## src/rtl/fsm_op_sequencer.sv

```systemverilog
// Command-level sequencer for one nibble-serial fsm_design datapath: loads operands,
// plays an opcode program, steers the FSM to OUTPUT and returns the assembled result.
module fsm_op_sequencer #(
   parameter int N          = 64,
   parameter int N_width    = 4,
   parameter int PROG_DEPTH = 8,
   parameter int WD_LIMIT   = 15
) (
   input  logic                          clk_i,
   input  logic                          rst_i,
   input  logic                          cmd_valid_i,
   output logic                          cmd_ready_o,
   input  logic [N-1:0]                  cmd_a_i,
   input  logic [N-1:0]                  cmd_b_i,
   input  logic [2*PROG_DEPTH-1:0]       cmd_prog_i,
   input  logic [$clog2(PROG_DEPTH):0]   cmd_len_i,
   output logic                          res_valid_o,
   input  logic                          res_ready_i,
   output logic [N-1:0]                  res_data_o,
   output logic                          busy_o,
   output logic                          error_o,
   output logic                          dp_start_o,
   output logic                          dp_input_enable_o,
   output logic [N_width-1:0]            dp_a_o,
   output logic [N_width-1:0]            dp_b_o,
   output logic [1:0]                    dp_op_val_o,
   input  logic [3:0]                    dp_state_i,
   input  logic                          dp_output_valid_i,
   input  logic [N_width-1:0]            dp_out_i
);

   localparam int K   = N / N_width;
   localparam int LW  = $clog2(PROG_DEPTH) + 1;
   localparam int IW  = (K > 1) ? $clog2(K) : 1;
   localparam int WDW = $clog2(WD_LIMIT + 1);

   localparam logic [3:0] DP_IDLE   = 4'd8;
   localparam logic [3:0] DP_INPUT  = 4'd9;

   typedef enum logic [2:0] {
      S_IDLE, S_START, S_LOAD, S_RUN, S_DRAIN, S_COLLECT, S_DONE, S_ERR
   } state_t;

   typedef struct packed {
      logic [N-1:0]            a;
      logic [N-1:0]            b;
      logic [2*PROG_DEPTH-1:0] prog;
      logic [LW-1:0]           len;
   } cmd_t;

   state_t         state_q, state_d;
   cmd_t           cmd_q, cmd_d;
   logic [IW-1:0]  idx_q, idx_d;
   logic [LW-1:0]  pc_q, pc_d;
   logic [WDW-1:0] wd_q, wd_d;
   logic [N-1:0]   res_q, res_d;
   logic           err_q, err_d;

   always_ff @(posedge clk_i) begin
      if (rst_i) begin
         state_q <= S_IDLE;
         cmd_q   <= '0;
         idx_q   <= '0;
         pc_q    <= '0;
         wd_q    <= '0;
         res_q   <= '0;
         err_q   <= 1'b0;
      end else begin
         state_q <= state_d;
         cmd_q   <= cmd_d;
         idx_q   <= idx_d;
         pc_q    <= pc_d;
         wd_q    <= wd_d;
         res_q   <= res_d;
         err_q   <= err_d;
      end
   end

   always_comb begin
      state_d           = state_q;
      cmd_d             = cmd_q;
      idx_d             = idx_q;
      pc_d              = pc_q;
      wd_d              = '0;
      res_d             = res_q;
      err_d             = err_q;
      cmd_ready_o       = 1'b0;
      res_valid_o       = 1'b0;
      dp_start_o        = 1'b0;
      dp_input_enable_o = 1'b0;
      dp_a_o            = '0;
      dp_b_o            = '0;
      dp_op_val_o       = 2'd0;

      case (state_q)
         S_IDLE: begin
            cmd_ready_o = !rst_i;
            if (cmd_valid_i && !rst_i) begin
               cmd_d.a    = cmd_a_i;
               cmd_d.b    = cmd_b_i;
               cmd_d.prog = cmd_prog_i;
               cmd_d.len  = (cmd_len_i > LW'(PROG_DEPTH)) ? LW'(PROG_DEPTH) : cmd_len_i;
               err_d      = 1'b0;
               state_d    = S_START;
            end
         end
         S_START: begin
            dp_start_o = 1'b1;
            if (dp_state_i == DP_IDLE) begin
               idx_d   = '0;
               state_d = S_LOAD;
            end
         end
         S_LOAD: begin
            dp_input_enable_o = 1'b1;
            dp_a_o            = cmd_q.a[idx_q*N_width +: N_width];
            dp_b_o            = cmd_q.b[idx_q*N_width +: N_width];
            if (dp_state_i != DP_INPUT) begin
               state_d = S_ERR;
            end else if (idx_q == IW'(K-1)) begin
               pc_d    = '0;
               state_d = (cmd_q.len == '0) ? S_DRAIN : S_RUN;
            end else begin
               idx_d = idx_q + IW'(1);
            end
         end
         S_RUN: begin
            dp_op_val_o = cmd_q.prog[pc_q*2 +: 2];
            if (dp_state_i[3]) begin
               state_d = S_ERR;
            end else if (pc_q == cmd_q.len - LW'(1)) begin
               state_d = S_DRAIN;
            end else begin
               pc_d = pc_q + LW'(1);
            end
         end
         S_DRAIN: begin
            // Shortest route to OUTPUT: S0-S3 hop up, S7-S5 step down to S4, S4 exits.
            case (dp_state_i)
               4'd0, 4'd1, 4'd2, 4'd3: dp_op_val_o = 2'd2;
               4'd4:                   dp_op_val_o = 2'd1;
               default:                dp_op_val_o = 2'd0;
            endcase
            if (dp_output_valid_i) begin
               res_d[N_width-1:0] = dp_out_i;
               idx_d              = IW'(1);
               state_d            = S_COLLECT;
            end
         end
         S_COLLECT: begin
            if (!dp_output_valid_i) begin
               state_d = S_ERR;
            end else begin
               res_d[idx_q*N_width +: N_width] = dp_out_i;
               if (idx_q == IW'(K-1)) state_d = S_DONE;
               else                   idx_d   = idx_q + IW'(1);
            end
         end
         S_DONE: begin
            res_valid_o = 1'b1;
            if (res_ready_i) state_d = S_IDLE;
         end
         S_ERR: begin
            state_d = S_IDLE;
         end
         default: state_d = S_IDLE;
      endcase

      // Watchdog only runs while waiting on the datapath and restarts on any state change.
      if ((state_q == S_START || state_q == S_DRAIN) && state_d == state_q) begin
         if (wd_q == WDW'(WD_LIMIT-1)) state_d = S_ERR;
         else                          wd_d    = wd_q + WDW'(1);
      end

      if (state_d == S_ERR) err_d = 1'b1;
   end

   assign busy_o     = (state_q != S_IDLE);
   assign error_o    = err_q;
   assign res_data_o = res_q;

endmodule

```

## config.mk

```make
export PLATFORM = ihp-sg13g2
export DESIGN_NAME = fsm_op_sequencer
export DESIGN_NICKNAME = d
export VERILOG_FILES = /design/src/rtl/fsm_op_sequencer.sv
export SDC_FILE = /design/constraint.sdc
export NUM_CORES = 1
export LEC_CHECK = 0
export BUFFER_PORTS_ARGS = -buffer_cell sg13g2_buf_2
export CORE_MARGIN = 25
export CORE_UTILIZATION = 35
export DETAILED_ROUTE_END_ITERATION = 8
export PLACE_DENSITY = 0.51
export SETUP_SLACK_MARGIN = 0.05
export SYNTH_ARGS = -nofsm -noshare
export SYNTH_HDL_FRONTEND = slang
export SYNTH_SLANG_ARGS = --single-unit
export TNS_END_PERCENT = 50
```

## constraint.sdc

```tcl
create_clock -name clk_i -period 2.9 [get_ports clk_i]
set_input_delay 0 -clock clk_i [delete_from_list [all_inputs] [get_ports clk_i]]
set_output_delay 0 -clock clk_i [all_outputs]
set_load 0.05 [all_outputs]
```

==> results.json, run 1 <==
{
  "outcome": "finished, final reports clean",
  "seq_power_share_pct": 54.6,
  "initial_utilization_pct": 35.7,
  "place.gp.congestion": 0.517,
  "synth.distinct_cells": 36,
  "power.total_uw": 9650,
  "antenna_violations_before_repair": 0,
  "areaGrowthSynthToFinish_pct": 37.2,
  "worst_pin_slew_ns": 0.442,
  "worst_skew_pair.late_latency_ns": 0.30,
  "worst_setup_path_start_kind": "register",
  "pre_cts_slack_ns": 1.14,
  "drt_pre_antenna_iters": 4,
  "post_dp_cell_area_sq_um": 24900,
  "p_leak_uw": 2.08,
  "fp.dieH_um": 296,
  "hp-class": "primary input to register",
  "clockPowerShare_pct": 29.0,
  "final_period_minus_worst_setup_slack_ns": 2.05,
  "grt.overflow.total": 0,
  "finalNetCount": 2048,
  "maxClockFrequency_mhz": 488,
  "cp-startpoint": "state_q[1]",
  "post-route-drc-count": 0,
  "timing.final.ws_setup_ns": 0.850,
  "place.detailed.hpwl_um": 41000,
  "largest_net_degree_at_the_start_of_global_routing": 9,
  "synthCells": 1213,
  "timing.setup.critical_path_class": "register to register",
  "drt-total-wl_um": 52400,
  "antenna_cells_inserted": 0,
  "crit_path_end_kind": "register",
  "clk_root_buffer_cell": "sg13g2_buf_8",
  "io_buffer_count": 240,
  "slew_violations": 0,
  "final.hold.worst_slack_ns": 0.0781,
  "ys_dominant_reg_cell": "sg13g2_dfrbpq_1",
  "timing.max_cap.violations": 0,
  "grt.total_usage_pct": 7.62,
  "postCtsSetupRepairBufs": 0,
  "sequential_fraction_of_the_synthesis_area_pct": 52.6,
  "synth_area_leaders": "sg13g2_dfrbpq_1 53%, sg13g2_o21ai_1 8.1%, sg13g2_mux4_1 7.9%, sg13g2_nand2b_1 7.6%, sg13g2_nand2_1 7.4%",
  "design_area_sq_um": 29200,
  "core_area_sq_um": 59500,
  "max-slew-margin-rel_pct": 82.4,
  "drt.antenna.violating_nets": 0,
  "htree_num_levels": 3,
  "post_route_fraction_of_the_period_consumed_by_the_critical_path_pct": 70.7,
  "hold_violations": 0,
  "critical_path_required_ns": 3.07,
  "grt_pass1_wl_um": 77500,
  "tritoncts": "built",
  "most_common_library_cells_after_synthesis": "228 x sg13g2_dfrbpq_1, 217 x sg13g2_nand2_1, 189 x sg13g2_o21ai_1",
  "clock-skew-final_ns": 0.00914,
  "timing.critical_path.fanout_max": 8,
  "floorplan.die_area_sq_um": 87800,
  "synth-warning-count": 1,
  "power.share.switching_pct": 21.5,
  "vias": 10100,
  "post_synth_instance_area_sq_um": 21200,
  "clock-sinks": 228,
  "first_iter_violations": 494,
  "setup_total_negative_slack_ns": 0,
  "grt_pass1_vias": 10700,
  "ys_seq_elements": 228,
  "grt_setup_unrepaired": "false",
  "worst_r2r_startpoint": "state_q[1]",
  "timing.final.setup_violations": 0,
  "irDropWorstVdd_v": 0.00528,
  "total_switching_power_uw": 2070,
  "drive_above_1_share_pct": 15.9,
  "tap_cells": 0,
  "vias_per_cell": 5.34,
  "placement_row_count": 64,
  "timing.critical_path.arrival_ns": 2.22,
  "p_comb_share_pct": 16.5,
  "p_int_uw": 7570,
  "synthesis.area_per_instance_sq_um": 17.5,
  "drv_fanout": 0,
  "tritoncts.num_buffers": 38,
  "cts.clk_slew.worst_paths_ns": 0.03,
  "synthMostInstantiatedCell": "sg13g2_dfrbpq_1",
  "power.density_nw_per_um2": 331,
  "routed_wire_per_std_cell_um": 27.7,
  "die_width_um": 296,
  "hp-start": "dp_output_valid_i",
  "cell_type_contributing_the_most_total_cell_area_after_synthesis": "sg13g2_dfrbpq_1",
  "num_io_pins": 241,
  "clk_path_buf_depth": 3,
  "synth_top_area_share_pct": 52.6
}
[area by class of cell]
type	count	area [sq um]
clock buffer	41	1660
clock inverter	1	10.9
fill	3434	30300
inverter	9	49.0
multi-input combinational	864	8980
sequential	228	11200
tie	228	1650
timing repair buffer	518	5620
[path summary, 6_finish.rpt]
| kind | end | slack, ns | depth (start not counted) |
|---|---|---|---|
| min | res_data_o[1] | 0.08 | 5 |
| max | cmd_q[1] | 0.85 | 9 |
| min reg2reg | wd_q[0] | 0.29 | 1 |
| max reg2reg | cmd_q[1] | 0.85 | 9 |
[layer usage]
layer | GRT usage [%] | wire length [um] | vias to the layer above
Metal4 | 0.0819 | 874 | 0
Metal2 | 18.8 | 28200 | 4537
Metal1 | - | - | 5463
Metal5 | 0 | 0 | -
Metal3 | 12.3 | 23300 | 88
[flip-flops by register name, indices dropped and copies added (netlist names)]
| name | cells |
|---|---|
| cmd_q | 148 |
| error_o | 1 |
| idx_q | 4 |
| pc_q | 4 |
| res_data_o | 64 |
| state_q | 3 |
| wd_q | 4 |
[power groups by stage]
stage	clock network (uW)	logic (uW)	registers (uW)
2_1_floorplan	0	1110	5200
3_3_place_gp	0	1450	5310
3_5_place_dp	0	1450	5310
4_1_cts	2840	1590	5270
5_1_grt	2960	1760	5310
6_report	2800	1590	5260
[critical path: stages, from the launching register on]
cell and delay, ns:
sg13g2_dfrbpq_1 0.22, sg13g2_or3_1 0.17, sg13g2_nor2_1 0.11, sg13g2_and2_1 0.28
sg13g2_buf_2 0.21, sg13g2_buf_1 0.17, sg13g2_buf_1 0.19, sg13g2_nand3b_1 0.11
sg13g2_dlygate4sd3_1 0.40, sg13g2_a21oi_1 0.07
[metrics by stage]
| stage | std cells | utilization, % |
|---|---|---|
| final | 1889 | 49.0 |
| after global routing | 1889 | 49.0 |
| after CTS | 1889 | 49.0 |
| after detailed placement | 1690 | 41.9 |
| after global placement | 1690 | 41.9 |
| after floorplan | 1440 | - |
[what timing repair did]
item / CTS / global route
hold buffers: 157 / 0
setup endpoints to repair: 0 / 0
endpoints found under the hold margin: 169 / 0
gates resized for setup: 0 / 0
[cells by family after synthesis]
| kind of cell | after synthesis | share of synthesized area [%] |
|---|---|---|
| simple gates | 523 | 20.9 |
| xor+xnor | 8 | 0.547 |
| compound gates | 281 | 12.2 |
| mux | 52 | 8.57 |
| buf+inv | 120 | 5.14 |
| flops | 228 | 52.6 |
| other cells | 1 | 0.0342 |
[layout by cell type (no fill, tap or decap), drive strengths merged, types with 3 or more instances in the layout]
cell type	instances
and2	16
or4	3
nand2b	178
a221oi	4
mux4	44
nand4	6
nor3	15
buf	402
xor2	6
a21o	4
nand3b	7
nor2b	21
nor2	31
nand2	217
dfrbpq	228
dlygate4sd3	157
o21ai	189
nand3	18
inv	10
a21oi	82
mux2	8
tiehi	228
or2	3
Note: power is estimated with default switching activity, not from simulation.
==> inputs of run 2 (changes only) <==
--- a/config.mk
+++ b/config.mk
@@ -9,7 +9,7 @@
 export CORE_MARGIN = 25
 export CORE_UTILIZATION = 35
 export DETAILED_ROUTE_END_ITERATION = 8
-export PLACE_DENSITY = 0.51
+export PLACE_DENSITY = 0.53
 export SETUP_SLACK_MARGIN = 0.05
 export SYNTH_ARGS = -nofsm -noshare
 export SYNTH_HDL_FRONTEND = slang
==> constraint.sdc (replaced) <==
create_clock -name clk_i -period 1.8 [get_ports clk_i]
set_input_delay 0 -clock clk_i [delete_from_list [all_inputs] [get_ports clk_i]]
set_output_delay 0 -clock clk_i [all_outputs]
set_load 0.05 [all_outputs]
==> results.json, run 2 (synthesized netlist as in run 1, its figures left out) <==
{
  "grt.total_usage_pct": 7.62,
  "drt-total-wl_um": 52500,
  "areaGrowthSynthToFinish_pct": 38.4,
  "drive_above_1_share_pct": 16.4,
  "post-route-drc-count": 0,
  "timing.final.ws_setup_ns": 0.144,
  "timing.max_cap.violations": 0,
  "grt_pass1_vias": 10900,
  "hold_violations": 0,
  "timing.reg2reg.setup_slack_ns": 0.16,
  "hp-class": "primary input to register",
  "crit_path_end_kind": "output port",
  "placement_row_count": 64,
  "postCtsSetupRepairBufs": 0,
  "fin_cells": 1912,
  "largest_reg_flops": 148,
  "antenna_violations_before_repair": 0,
  "initial_utilization_pct": 35.7,
  "timing.critical_path.arrival_ns": 1.66,
  "core_area_sq_um": 59500,
  "htree_num_levels": 3,
  "floorplan.die_area_sq_um": 87800,
  "setup_total_negative_slack_ns": 0,
  "hold_depth": 5,
  "timing.critical_path.fanout_max": 7,
  "timing.setup.critical_path_class": "register to output port",
  "clock-sinks": 228,
  "io_buffer_count": 240,
  "finalNetCount": 2071,
  "clk_root_buffer_cell": "sg13g2_buf_8",
  "grt_setup_unrepaired": "true",
  "drv_fanout": 0,
  "post_route_fraction_of_the_period_consumed_by_the_critical_path_pct": 92.0,
  "end_of_the_worst_register_to_register_path": "cmd_q[0]",
  "clk_path_buf_depth": 3,
  "power.density_nw_per_um2": 532,
  "num_io_pins": 241,
  "place.detailed.hpwl_um": 40700,
  "vias": 10200,
  "holdPathEnd": "res_data_o[2]",
  "hp-start": "dp_output_valid_i",
  "tap_cells": 0,
  "largest_net_degree_at_the_start_of_global_routing": 9,
  "timing.final.setup_violations": 0,
  "die_width_um": 296,
  "irDropWorstVdd_v": 0.00905,
  "max-slew-margin-rel_pct": 81.6,
  "critical_path_required_ns": 1.80,
  "worst_skew_pair.late_latency_ns": 0.29,
  "grt.overflow.total": 0,
  "worst_setup_path_start_kind": "register",
  "numPlacedInstances": 1714,
  "outcome": "finished, final reports clean",
  "maxClockFrequency_mhz": 604,
  "clock-skew-final_ns": 0.0115,
  "vias_per_cell": 5.35,
  "first_iter_violations": 554,
  "largest_register_by_flop_count": "cmd_q",
  "most_frequent_standard_cell_in_the_layout_excluding_fill_and_tap_cells": "sg13g2_buf_2",
  "slew_violations": 0,
  "pre_cts_slack_ns": 0.339,
  "final_period_minus_worst_setup_slack_ns": 1.66,
  "rr_worst_depth": 8,
  "place.gp.congestion": 0.525,
  "drt_pre_antenna_iters": 5,
  "drt.antenna.violating_nets": 0,
  "p_leak_uw": 2.06,
  "fp.dieH_um": 296,
  "leading_cell_types_in_the_layout_fill_and_taps_excluded": "250 x sg13g2_buf_2, 228 x sg13g2_dfrbpq_1, 228 x sg13g2_tiehi, 217 x sg13g2_nand2_1, 189 x sg13g2_o21ai_1",
  "worst_r2r_startpoint": "state_q[0]",
  "power.total_uw": 15600,
  "worst_pin_slew_ns": 0.462,
  "tritoncts.num_buffers": 38,
  "routed_wire_per_std_cell_um": 27.5,
  "grt_pass1_wl_um": 78000,
  "tritoncts": "built",
  "cts.clk_slew.worst_paths_ns": 0.03,
  "antenna_cells_inserted": 0
}
-- run 2: power by group --
group	switching [uW]	internal (uW)	total, uW
logic	1440	1220	2670
registers	333	8110	8440
clock network	1570	2950	4520
-- run 2: per-layer routing --
| layer | wire [um] | up-vias | GRT usage, % | part of all wire, % |
|---|---|---|---|---|
| Metal5 | 5 | - | 0 | 0.0095 |
| Metal4 | 831 | 2 | 0.0722 | 1.6 |
| Metal3 | 23700 | 119 | 12.6 | 45 |
| Metal2 | 28000 | 4603 | 18.4 | 53 |
| Metal1 | - | 5510 | - | - |
-- run 2: how the worst max path moves through the flow --
stage                from        end  slack, ns  cells after the start
3_5_place_dp     idx_q[0]  dp_b_o[2]       0.34                      7
3_3_place_gp     idx_q[0]  dp_b_o[2]       0.36                      7
2_1_floorplan  state_q[0]  cmd_q[54]       0.14                      9
6_report         idx_q[0]  dp_a_o[1]       0.14                      6
4_1_cts          idx_q[1]  dp_a_o[3]       0.07                      6
5_1_grt          idx_q[0]  dp_a_o[1]       0.01                      6
-- run 2: critical path, stage by stage, from the launching register on --
cell,delay (ns)
sg13g2_dfrbpq_1,0.25
sg13g2_buf_2,0.18
sg13g2_buf_1,0.19
sg13g2_mux4_1,0.30
sg13g2_mux4_1,0.22
sg13g2_and2_1,0.09
sg13g2_buf_2,0.13
-- run 2: area by class of cell --
class                      count  area, sq um
sequential                   228        11200
clock inverter                 1         10.9
timing repair buffer         541         5880
fill                        3429        30000
tie                          228         1650
clock buffer                  41         1660
inverter                       9         49.0
multi-input combinational    864         8980
-- run 2: through the flow --
step	hold WS, ns	util (%)	instance area [sq um]
2_1_floorplan	0.0956	-	22900
3_3_place_gp	0.161	42.3	25200
3_5_place_dp	0.163	42.3	25200
4_1_cts	0.0601	49.4	29400
5_1_grt	0.0950	49.5	29400
6_report	0.0769	49.5	29400
-- run 2: what timing repair did --
action | 4_1_cts | 5_1_grt
cloned | 0 | 0
resized for setup | 3 | 3
setup endpoints to repair | 4 | 9
endpoints found under the hold margin | 168 | 0
hold buffers | 156 | 0
==> inputs of run 3 (changes only) <==
--- a/config.mk
+++ b/config.mk
@@ -5,11 +5,12 @@
 export SDC_FILE = /design/constraint.sdc
 export NUM_CORES = 1
 export LEC_CHECK = 0
+export ABC_AREA = 1
 export BUFFER_PORTS_ARGS = -buffer_cell sg13g2_buf_2
 export CORE_MARGIN = 25
 export CORE_UTILIZATION = 35
 export DETAILED_ROUTE_END_ITERATION = 8
-export PLACE_DENSITY = 0.53
+export PLACE_DENSITY = 0.54
 export SETUP_SLACK_MARGIN = 0.05
 export SYNTH_ARGS = -nofsm -noshare
 export SYNTH_HDL_FRONTEND = slang
==> results.json, run 3 <==
{
  "outcome": "finished, final reports clean",
  "most_common_library_cells_after_synthesis": "228 x sg13g2_dfrbpq_1, 219 x sg13g2_inv_1, 209 x sg13g2_o21ai_1",
  "clock-skew-final_ns": 0.00910,
  "postCtsSetupRepairBufs": 0,
  "synthesis.area_per_instance_sq_um": 15.4,
  "drt_pre_antenna_iters": 4,
  "vias": 10800,
  "fp.dieH_um": 290,
  "most_frequent_standard_cell_in_the_layout_excluding_fill_and_tap_cells": "sg13g2_buf_2",
  "cp_top_family": "buffers and inverters",
  "synthCells": 1315,
  "grt_setup_unrepaired": "true",
  "gr-usage-metal4_pct": 0.101,
  "hold_violations": 0,
  "timing.setup.critical_path_class": "register to output port",
  "timing.max_cap.violations": 0,
  "sequential_fraction_of_the_synthesis_area_pct": 55.2,
  "crit_path_end_kind": "output port",
  "tritoncts.num_buffers": 38,
  "leading_cell_types_in_the_layout_fill_and_taps_excluded": "250 x sg13g2_buf_2, 228 x sg13g2_dfrbpq_1, 228 x sg13g2_tiehi, 217 x sg13g2_inv_1, 209 x sg13g2_o21ai_1",
  "critical-path-slowest-cell": "sg13g2_dfrbpq_1",
  "grt_util_metal3_pct": 14.0,
  "synth-warning-count": 1,
  "max-slew-margin-rel_pct": 77.4,
  "design_area_sq_um": 28600,
  "filler_cell_count": 3308,
  "post_synth_instance_area_sq_um": 20200,
  "ys_seq_elements": 228,
  "synth_area_leaders": "sg13g2_dfrbpq_1 55%, sg13g2_o21ai_1 9.4%, sg13g2_nand3_1 8.3%, sg13g2_inv_1 5.9%, sg13g2_a21oi_1 3.9%",
  "slew_violations": 0,
  "worst_skew_pair.late_latency_ns": 0.29,
  "critical_path.cell_chain": "inv_1 -> nor2_2 -> buf_4 -> buf_2 -> a22oi_1 -> nand3_1 -> nand3_1 -> a21oi_1 -> buf_2",
  "htree_num_levels": 3,
  "power.density_nw_per_um2": 541,
  "finalNetCount": 2187,
  "largest_net_degree_at_the_start_of_global_routing": 9,
  "final_period_minus_worst_setup_slack_ns": 1.63,
  "post_route_fraction_of_the_period_consumed_by_the_critical_path_pct": 90.6,
  "irDropWorstVdd_v": 0.00789,
  "largest_reg_flops": 148,
  "cp_num_buf_inv": 4,
  "clock-sinks": 228,
  "drv_fanout": 0,
  "tap_cells": 0,
  "drive_above_1_share_pct": 17.3,
  "io_buffer_count": 240,
  "finalCoreUtilization_pct": 50.2,
  "largest_register_by_flop_count": "cmd_q",
  "cp-startpoint": "idx_q[1]",
  "p_leak_uw": 1.95,
  "core_area_sq_um": 57000,
  "synthMostInstantiatedCell": "sg13g2_dfrbpq_1",
  "post_dp_cell_area_sq_um": 24300,
  "area_used_by_multi_input_combinational_logic_sq_um": 7000,
  "tritoncts": "built",
  "antenna_violations_before_repair": 0,
  "maxClockFrequency_mhz": 614,
  "vias_per_cell": 5.31,
  "areaGrowthSynthToFinish_pct": 41.5,
  "drt-total-wl_um": 54000,
  "power.total_uw": 15500,
  "synth_top_area_share_pct": 55.2,
  "timing.final.setup_violations": 0,
  "worst_pin_slew_ns": 0.567,
  "grt_most_used_layer": "Metal2",
  "clk_root_buffer_cell": "sg13g2_buf_8",
  "floorplan.die_area_sq_um": 84300,
  "first_iter_violations": 554,
  "initial_utilization_pct": 35.5,
  "hp-class": "primary input to register",
  "grt.overflow.total": 0,
  "worst_r2r_startpoint": "state_q[2]",
  "cell_type_contributing_the_most_total_cell_area_after_synthesis": "sg13g2_dfrbpq_1",
  "synth.distinct_cells": 33,
  "placement_row_count": 63,
  "timing.critical_path.arrival_ns": 1.63,
  "stage_delay_of_the_slowest_cell_on_the_critical_path_ns": 0.23,
  "drt.antenna.violating_nets": 0,
  "timing.critical_path.fanout_max": 7,
  "ys_dominant_reg_cell": "sg13g2_dfrbpq_1",
  "metal2_usage_pct": 19.2,
  "place.gp.congestion": 0.566,
  "grt.total_usage_pct": 8.20,
  "grt_pass1_vias": 11400,
  "die_width_um": 290,
  "hp-start": "dp_output_valid_i",
  "final.hold.worst_slack_ns": 0.0278,
  "worst_setup_path_start_kind": "register",
  "clk_path_buf_depth": 3,
  "place.detailed.hpwl_um": 41900,
  "antenna_cells_inserted": 0,
  "ff_latch_area_sq_um": 11200,
  "cts.clk_slew.worst_paths_ns": 0.03,
  "critical_path_required_ns": 1.80,
  "post-route-drc-count": 0,
  "routed_wire_per_std_cell_um": 26.6,
  "num_io_pins": 241,
  "setup_total_negative_slack_ns": 0,
  "grt_pass1_wl_um": 80400
}
[run 3: worst reg2reg max path: cells and delay by family (launching register included)]
kind	cells	stage delay [ns]
AO/OA/AOI/OAI	1	0.10
buffers and inverters	5	0.28
flip-flops	1	0.32
AND/OR/NAND/NOR	6	0.77
[run 3: final cells by class]
class,instances,share of cell area [%]
clock inverters,1,0.0380
flip-flops and latches,228,39.0
tie cells,228,5.78
inverters,234,4.67
clock buffers,41,5.82
repair buffers,528,20.2
multi-input cells,768,24.5
[run 3: report_power, final]
part / internal [uW] / total (uW) / switching (uW)
sequential: 8060 / 8410 / 345
combinational: 995 / 2570 / 1570
clock: 2950 / 4510 / 1560
total: 12000 / 15500 / 3480
[run 3: timing repair]
item	in CTS	in global routing
pin swaps	0	1
resized for setup	9	17
gates cloned	0	0
endpoints found under the setup margin	7	11
hold buffers	156	0
hold endpoints to repair	173	0
[run 3: final timing paths]
| check | endpoint | slack [ns] | depth (start not counted) |
|---|---|---|---|
| setup / recovery | dp_b_o[0] | 0.17 | 9 |
| hold reg to reg | res_data_o[1] | 0.28 | 2 |
| hold / removal | res_data_o[61] | 0.03 | 4 |
| setup reg to reg | res_data_o[63] | 0.21 | 12 |
[run 3: per-layer routing]
layer / up-vias / wire [um] / share of wire [%]
Metal4: 2 / 1060 / 2.0
Metal1: 5752 / - / -
Metal3: 131 / 25400 / 47
Metal5: - / 21 / 0.039
Metal2: 4876 / 27600 / 51
[run 3: cells by family after synthesis]
kind of cell | Yosys count | share of synthesized area (%)
other | 1 | 0.0359
AOI/OAI and AO/OA | 344 | 15.9
and+or+nand+nor | 417 | 18.2
xor gates and xnor gates | 7 | 0.503
buffers and inverters | 318 | 10.2
DFF | 228 | 55.2
[run 3: through the flow]
stage                     worst slack [ns]  std cells
after floorplan                      0.377       1542
after global placement               0.214       1830
after detailed placement             0.252       1830
after CTS                           0.0661       2028
after global routing                0.0158       2028
final                                0.170       2028
